$ cat config.mk
export PLATFORM = asap7
export DESIGN_NAME = instr_fetch_stage
export DESIGN_NICKNAME = d
export VERILOG_FILES = /design/src/rtl/instr_fetch_stage.sv
export SDC_FILE = /design/constraint.sdc
export NUM_CORES = 1
export LEC_CHECK = 0
export BUFFER_PORTS_ARGS = -buffer_cell BUFx2_ASAP7_75t_R
export CORE_MARGIN = 1
export CORE_UTILIZATION = 45
export CORNER = BC
export CTS_CLUSTER_DIAMETER = 40
export CTS_CLUSTER_SIZE = 10
export DETAILED_ROUTE_END_ITERATION = 6
export PLACE_DENSITY = 0.76
export REMOVE_ABC_BUFFERS = 1
export SLEW_MARGIN = 20
export SYNTH_ARGS = -nofsm -noshare
export SYNTH_HDL_FRONTEND = slang
export SYNTH_SLANG_ARGS = --single-unit
$ cat constraint.sdc
# times in ps, capacitances in fF
create_clock -name clk -period 420 [get_ports clk]
set_input_delay 42 -clock clk [delete_from_list [all_inputs] [get_ports clk]]
set_output_delay 42 -clock clk [all_outputs]
set_load 0.5 [all_outputs]
$ cat src/rtl/instr_fetch_stage.sv
// MIPS fetch stage: owns the PC, addresses the combinational instruction ROM and
// registers the fetched word into IF/ID, with stall, redirect, interrupt and fault handling.
module instr_fetch_stage #(
  parameter logic [31:0] RESET_PC = 32'h8000_0000,
  parameter logic [31:0] INTR_VEC = 32'h8000_0004,
  parameter logic [31:0] EXC_VEC  = 32'h8000_0008
) (
  input  logic        clk,
  input  logic        reset,
  input  logic        stall_i,
  input  logic        flush_i,
  input  logic        redirect_valid_i,
  input  logic [31:0] redirect_pc_i,
  input  logic        irq_i,
  output logic [30:0] rom_addr_o,
  input  logic [31:0] rom_data_i,
  input  logic        rom_overflow_i,
  output logic        if_id_valid_o,
  output logic [31:0] if_id_instr_o,
  output logic [31:0] if_id_pc_o,
  output logic [31:0] if_id_pc_plus4_o,
  output logic        fault_o,
  output logic [31:0] fault_pc_o,
  output logic        halted_o
);

  localparam int unsigned XLEN = 32;
  localparam int unsigned AW   = 31;

  typedef enum logic [1:0] {
    BOOT = 2'd0,
    RUN  = 2'd1,
    HALT = 2'd2
  } state_t;

  state_t          state, state_nxt;
  logic [XLEN-1:0] pc, pc_nxt;
  logic            valid, valid_nxt;
  logic [XLEN-1:0] instr, instr_nxt;
  logic [XLEN-1:0] ipc, ipc_nxt;
  logic [XLEN-1:0] ip4, ip4_nxt;
  logic            fault, fault_nxt;
  logic [XLEN-1:0] fault_pc, fault_pc_nxt;
  logic            halted, halted_nxt;
  logic            bubble;
  logic            irq_entry;
  logic            kernel;
  logic [XLEN-1:0] next_seq;

  // Kernel flag in bit 31 survives sequential fetch; the low bits wrap on their own.
  assign kernel   = pc[XLEN-1];
  assign next_seq = {pc[XLEN-1], AW'(pc[AW-1:0] + AW'(4))};

  always_ff @(posedge clk or posedge reset) begin
    if (reset) begin
      state    <= BOOT;
      pc       <= RESET_PC;
      valid    <= 1'b0;
      instr    <= '0;
      ipc      <= '0;
      ip4      <= '0;
      fault    <= 1'b0;
      fault_pc <= '0;
      halted   <= 1'b0;
    end else begin
      state    <= state_nxt;
      pc       <= pc_nxt;
      valid    <= valid_nxt;
      instr    <= instr_nxt;
      ipc      <= ipc_nxt;
      ip4      <= ip4_nxt;
      fault    <= fault_nxt;
      fault_pc <= fault_pc_nxt;
      halted   <= halted_nxt;
    end
  end

  // Next PC / IF/ID selection, highest-priority event first.
  always_comb begin
    state_nxt    = state;
    pc_nxt       = pc;
    valid_nxt    = valid;
    instr_nxt    = instr;
    ipc_nxt      = ipc;
    ip4_nxt      = ip4;
    fault_nxt    = 1'b0;
    fault_pc_nxt = fault_pc;
    halted_nxt   = halted;
    bubble       = 1'b0;
    irq_entry    = 1'b0;

    case (state)
      BOOT: begin
        bubble    = 1'b1;
        state_nxt = RUN;
      end
      RUN: begin
        if (redirect_valid_i) begin
          pc_nxt = redirect_pc_i;
          bubble = 1'b1;
        end else if (rom_overflow_i) begin
          bubble       = 1'b1;
          fault_nxt    = 1'b1;
          fault_pc_nxt = pc;
          if (kernel) begin
            state_nxt  = HALT;
            halted_nxt = 1'b1;
          end else begin
            pc_nxt = EXC_VEC;
          end
        end else if (irq_i && !kernel && !stall_i) begin
          bubble    = 1'b1;
          irq_entry = 1'b1;
          pc_nxt    = INTR_VEC;
        end else if (!stall_i) begin
          pc_nxt    = next_seq;
          valid_nxt = 1'b1;
          instr_nxt = rom_data_i;
          ipc_nxt   = pc;
          ip4_nxt   = next_seq;
        end
      end
      HALT: begin
        bubble     = 1'b1;
        halted_nxt = 1'b1;
      end
      default: begin
        bubble    = 1'b1;
        state_nxt = BOOT;
      end
    endcase

    // Interrupt entry keeps the interrupted PC in the link slot as the return address.
    if (bubble || flush_i) begin
      valid_nxt = 1'b0;
      instr_nxt = '0;
      ipc_nxt   = '0;
      ip4_nxt   = irq_entry ? pc : '0;
    end
  end

  assign rom_addr_o       = pc[AW-1:0];
  assign if_id_valid_o    = valid;
  assign if_id_instr_o    = instr;
  assign if_id_pc_o       = ipc;
  assign if_id_pc_plus4_o = ip4;
  assign fault_o          = fault;
  assign fault_pc_o       = fault_pc;
  assign halted_o         = halted;

endmodule

==> results.py, run 1 <==
metrics = {
    "pwr": {
        "net-switching-power_mw": 0.849,
        "power.internal_mw": 1.38,
        "power.share.combinational_pct": 39.6,
        "static-leakage-power_nw": 81.8,
        "power.share.switching_pct": 38.1,
        "peakVddDrop_mv": 4.59,
        "powerDensity_nw_per_um2": 13800,
        "power.total_mw": 2.23,
        "clkPwrFrac_pct": 23.7,
        "seq_power_share_pct": 36.7,
    },
    "yosys": {
        "synth_async_sr_flop_share_pct": 100,
        "synth_adder_area_share_pct": 0,
        "yosys.cell_count.top_type": "INVx1",
        "yosys_register_bits": 164,
        "synthSimpleGateAreaFrac_pct": 17.6,
        "yosys.area_share.xor_xnor_pct": 1.48,
        "synth_largest_area_cell": "DFFASRHQNx1",
        "dominantRegCellSynth": "DFFASRHQNx1",
        "syn_area_um2": 131,
        "synthesis.instances": 951,
        "synth_top_cells_by_area": "DFFASRHQNx1, INVx1, NAND2x1",
        "compound_cell_area_share_of_the_yosys_netlist_pct": 22.1,
        "synth_area_per_cell_um2": 0.137,
        "yosysTopAreaCellShare_pct": 47.5,
        "synth-warning-count": 1,
        "synth.yosys.seq_area_share_pct": 47.5,
        "synth_comb_area_leader": "compound AO/OA/AOI/OAI gates",
        "yosysUniqueCellTypes": 40,
        "ys_top_cells_by_count": "INVx1, DFFASRHQNx1, NAND2x1, AND2x2, BUFx2",
    },
    "floorplanning": {
        "die_width_um": 19.0,
        "boundaryPins": 233,
        "std_cell_rows": 62,
        "starting_density_of_the_core_pct": 45.9,
        "die_h_um": 19.0,
        "core_region_area_um2": 285,
        "floorplan.die_area_um2": 363,
    },
    "critical_path": {
        "crit_start": "pc[31]",
        "req_time_crit_path_ps": 468,
        "cp_cell_sequence": "INVx1, OA31x2, AND2x2, NAND2x1, OA222x2",
        "crit_family": "simple AND/OR/NAND/NOR gates",
        "timing.critical_path.fanout_max": 39,
        "cp.arrival_ps": 383,
        "critical_path.startpoint_type": "flip-flop",
        "cp-end-kind": "flip-flop",
        "worst_path_largest_cell_delay_ps": 77,
        "critPathBufInv": 1,
        "critPathKind": "reg -> reg",
        "critical_path_slowest_stage_cell": "NAND2x1",
        "regToRegStartpoint": "pc[31]",
    },
    "timing": {
        "tightestPinTransition_ps": 218,
        "clock_skew_ps": 5.12,
        "timing.final.hold_violations": 0,
        "fin_ws_ps": 84.2,
        "report.final.setup_viol": 0,
        "timing.final.max_slew_violations": 0,
        "relSlewSlack_pct": 31.8,
        "fmaxAchievable_mhz": 2980,
        "final_worst_path_cycle_share_pct": 79.9,
        "totalNegativeSetupSlack_ps": 0,
        "final.hold.worst_slack_ps": 2.76,
        "grt_setup_unrepaired": "no",
        "final.min_clock_period_ps": 336,
    },
    "global_routing": {
        "wire_length_of_the_first_global_routing_pass_um": 4960,
        "number_of_global_route_vias_before_repair": 9097,
        "grt_max_degree": 85,
        "grt.overflow.total": 0,
        "groute.usage.overall_pct": 10.8,
    },
    "place": {
        "postPlaceCellArea_um2": 153,
        "gpl.final_weighted_congestion": 0.546,
        "buffer_ports.inserted": 232,
        "hpwlAfterDp_um": 2260,
        "post-place-ws_ps": 71.9,
        "dpl.cell_count": 1400,
    },
    "route": {
        "drt-vias-per-instance": 6.99,
        "drtAntennaViolNets": 0,
        "via_count": 10342,
        "route.detailed.wl_per_inst_um": 2.24,
        "drtPass1Iterations": 4,
        "drc_marker_count_from_the_first_detailed_route_iteration": 289,
        "routed_wl_um": 3320,
        "drc": 0,
    },
    "layout": {
        "drive_gt1_share_pct": 41.2,
        "final_design_area_no_fill_um2": 162,
        "final_util_pct": 56.9,
        "diodes": 0,
        "instances_no_fill": 1480,
        "area_of_the_multi_input_gates_um2": 53.9,
        "sequential_cell_area_um2": 62.2,
        "fillerInstances": 1496,
        "layout-area-overhead-vs-synth_pct": 23.9,
        "num-nets-final": 1414,
    },
    "cts": {
        "tritoncts": "done",
        "htree_num_levels": 4,
        "cts.root.buffer_cell": "BUFx4",
        "cts_made_buffers": 17,
        "clock_path_buffers": 2,
        "clock_sink_total": 164,
        "cts-hold-fix-buffers": 13,
        "cts-resized-gates": 0,
        "clk_slew_on_worst_s_h_paths_ps": 15,
        "cts.repair_timing.setup_buffer_count": 0,
        "worstSkewPairLatency_ps": 65,
    },
    "min_path": {
        "min_path_type": "in -> reg",
        "holdCritStartpoint": "rom_data_i[24]",
    },
    "outcome": {
        "status": "finished clean",
    },
    "run": {
        "max_capacitance_violation_total": 0,
    },
}
[metal layers]
layer	vias up	global-route usage, %	routed length, um
M1	3729	-	-
M2	5635	26.5	1230
M3	864	20.7	1570
M4	114	3.59	434
M5	0	2.42	89
M6	0	0	0
M7	-	0	0
[registers in the layout, summed over array words and instances (netlist names), 2 cells and up]
name              count
if_id_instr_o        32
state                 2
if_id_pc_plus4_o     31
if_id_pc_o           32
fault_pc_o           32
pc                   32
[layout by cell type (no fill, tap or decap), types with 10 or more instances in the layout]
| cell | instances |
|---|---|
| BUFx10 | 16 |
| AO21x1 | 68 |
| TIEHIx1 | 164 |
| OA211x2 | 57 |
| OR2x2 | 11 |
| OR4x1 | 16 |
| INVx1 | 179 |
| XNOR2x2 | 10 |
| AO221x1 | 12 |
| AOI22x1 | 12 |
| OR3x1 | 14 |
| NOR2x1 | 14 |
| DFFASRHQNx1 | 164 |
| BUFx2 | 280 |
| OA21x2 | 59 |
| AND3x1 | 21 |
| AND2x2 | 75 |
| NAND2x1 | 82 |
| OAI22x1 | 12 |
[path summary, 6_finish.rpt]
check                                            end  slack, ps  depth (start not counted)
worst max-delay path            if_id_pc_plus4_o[14]         84                          5
max in group asynchronous              if_id_pc_o[5]        290                          3
worst min-delay path               if_id_instr_o[24]          3                          3
worst min register to register   if_id_pc_plus4_o[1]         40                          1
min in group asynchronous          if_id_instr_o[19]          4                          2
worst max register to register  if_id_pc_plus4_o[14]         84                          5
[final cells by class]
class / count / area share [%]
tap: 124 / 2.23
multi-input combinational: 522 / 33.3
clock inverter: 12 / 0.846
tie: 164 / 4.43
clock buffer: 20 / 2.40
sequential: 164 / 38.4
inverter: 181 / 4.91
timing repair buffer: 293 / 13.5
[power by group through the flow]
stage	Clock [mW]	Combinational (mW)	Sequential (mW)
after floorplan	0	0.613	0.807
after global placement	0	0.862	0.824
after detailed placement	0	0.868	0.827
after CTS	0.532	0.875	0.816
after global routing	0.550	0.924	0.828
final	0.528	0.883	0.817
[worst reg2reg max path, delay by kind of cell, from the launching register on]
kind	cells	stage delay, ps
flops	1	61
buf+inv	1	22
compound gates	2	90
simple gates	2	146
[kinds of logic after synthesis]
logic type      count (synthesis)
simple gates                  254
flops                         164
other cells                     1
xor+xnor                       12
compound gates                256
buf+inv                       264
(Power assumes the default switching activity.)
==> inputs of run 2 (changes only) <==
- clock period: 420 -> 301 ps (I/O delays scaled with it)
==> run 2 against run 1 <==
Effect of this change: sequential power grew 33%; combinational power grew 51%; sequential share of layout area shrank 1.3 points; clock power grew 38%; routed wire length grew 3.6%; clock-buffer cell count is the same; total power grew 42%.
==> results.py, run 2 (synthesis results as in run 1) <==
metrics = {
    "critical_path": {
        "timing.critical_path.fanout_max": 15,
        "critical_path.startpoint_type": "flip-flop",
        "cp-end-kind": "flip-flop",
        "reg2reg_depth": 6,
        "worst_r2r_endpoint": "if_id_pc_plus4_o[20]",
        "reg2reg_slack_ps": 18,
        "critPathKind": "reg -> reg",
        "cp.arrival_ps": 331,
        "req_time_crit_path_ps": 349,
        "regToRegStartpoint": "pc[5]",
    },
    "cts": {
        "clock_sink_total": 164,
        "clock_path_buffers": 2,
        "worstSkewPairLatency_ps": 65,
        "cts.repair_timing.setup_buffer_count": 0,
        "cts.root.buffer_cell": "BUFx4",
        "htree_num_levels": 4,
        "tritoncts": "done",
        "clk_slew_on_worst_s_h_paths_ps": 15,
        "cts-resized-gates": 0,
        "cts_made_buffers": 17,
    },
    "timing": {
        "final.min_clock_period_ps": 283,
        "grt_setup_unrepaired": "no",
        "clock_skew_ps": 5.42,
        "fmaxAchievable_mhz": 3530,
        "timing.final.hold_violations": 0,
        "final_worst_path_cycle_share_pct": 94.1,
        "timing.final.max_slew_violations": 0,
        "tightestPinTransition_ps": 136,
        "fin_ws_ps": 17.7,
        "relSlewSlack_pct": 57.4,
        "report.final.setup_viol": 0,
    },
    "floorplanning": {
        "floorplan.die_area_um2": 363,
        "die_h_um": 19.0,
        "boundaryPins": 233,
        "die_width_um": 19.0,
        "std_cell_rows": 62,
        "starting_density_of_the_core_pct": 45.9,
        "core_region_area_um2": 285,
    },
    "place": {
        "post-place-ws_ps": 26.7,
        "buffer_ports.inserted": 232,
        "hpwlAfterDp_um": 2310,
        "dpl.cell_count": 1419,
        "postPlaceCellArea_um2": 155,
        "gpl.final_weighted_congestion": 0.550,
    },
    "route": {
        "via_count": 10805,
        "routed_wl_um": 3440,
        "drc_marker_count_from_the_first_detailed_route_iteration": 267,
        "drtPass1Iterations": 4,
        "drc": 0,
        "drtAntennaViolNets": 0,
        "route.detailed.wl_per_inst_um": 2.21,
        "drt-vias-per-instance": 6.95,
    },
    "pwr": {
        "powerDensity_nw_per_um2": 18800,
        "static-leakage-power_nw": 85.7,
        "power.total_mw": 3.15,
        "peakVddDrop_mv": 5.95,
    },
    "min_path": {
        "min_delay_worst_endpoint": "pc[25]",
        "min_path_type": "in -> reg",
        "timing.hold.worst_path_depth": 5,
        "holdCritStartpoint": "redirect_pc_i[25]",
    },
    "global_routing": {
        "grt.overflow.total": 0,
        "number_of_global_route_vias_before_repair": 9636,
        "grt_max_degree": 86,
        "groute.usage.overall_pct": 11.3,
        "wire_length_of_the_first_global_routing_pass_um": 5200,
    },
    "layout": {
        "final_design_area_no_fill_um2": 168,
        "layout-area-overhead-vs-synth_pct": 28.2,
        "commonest_cells_after_routing_fill_and_taps_aside": "BUFx2, INVx1, DFFASRHQNx1, TIEHIx1, NAND2x1",
        "layout.cells.most_common": "BUFx2",
        "diodes": 0,
        "instances_no_fill": 1555,
        "drive_gt1_share_pct": 44.2,
        "final_util_pct": 58.9,
        "num-nets-final": 1489,
    },
    "outcome": {
        "status": "finished clean",
    },
    "run": {
        "max_capacitance_violation_total": 0,
    },
}
==> run 2: cell types whose count changed in the layout (fill, tap and decap cells not counted) <==
cell    delta
INVx3      -1
BUFx6f     -1
BUFx2     +57
INVx5      -1
BUFx8      -1
INVx4      +2
BUFx3     +20
==> run 2: final cells by class <==
class / instances / area, um2
Clock buffer: 20 / 3.79
Clock inverter: 12 / 1.37
Fill cell: 1452 / 117
Inverter: 181 / 7.96
Multi-Input combinational cell: 522 / 53.9
Sequential cell: 164 / 62.2
Tap cell: 124 / 3.62
Tie cell: 164 / 7.17
Timing Repair Buffer: 368 / 27.6
==> run 2: worst max path at each step <==
stage | startpoint | to | slack [ps] | cells past startpoint
floorplan | reset | pc[31] | -155 | 1
global route | pc[5] | if_id_pc_plus4_o[20] | 14 | 6
CTS | pc[5] | if_id_pc_plus4_o[20] | 22 | 6
detailed placement | pc[5] | if_id_pc_plus4_o[20] | 27 | 6
global placement | pc[5] | pc[20] | 33 | 6
finish | pc[5] | if_id_pc_plus4_o[20] | 18 | 6
==> run 2: timing repair <==
action	in CTS	in global routing
setup endpoints to repair	0	0
endpoints found under the hold margin	104	21
hold buffers	83	21
==> run 2: power breakdown <==
| part | total (mW) | internal (mW) | switching [mW] |
|---|---|---|---|
| registers | 1.09 | 0.911 | 0.183 |
| logic | 1.33 | 0.664 | 0.666 |
| clock network | 0.730 | 0.375 | 0.354 |
| total | 3.15 | 1.95 | 1.20 |
==> run 2: layer usage <==
metal | vias to the layer above | wire, um | GRT usage [%]
M1 | 3879 | - | -
M2 | 5869 | 1230 | 27.3
M3 | 932 | 1630 | 22.3
M4 | 123 | 469 | 3.44
M5 | 2 | 101 | 2.66
M6 | 0 | 0 | 0
M7 | - | 0 | 0
==> run 2: worst max-delay path, stage by stage, from the launching register on <==
cell and delay (ps):
DFFASRHQNx1 53, OR5x1 60, OR5x1 74, BUFx3 30, OAI21x1 9, AO21x1 14
OA211x2 19
==> run 2: through the flow <==
stage | setup TNS [ps] | hold WS (ps)
floorplan | -7710 | 30.4
global placement | 0 | 39.1
detailed placement | 0 | 39.2
CTS | 0 | 0.0554
global route | 0 | -0.0903
finish | 0 | 2.34
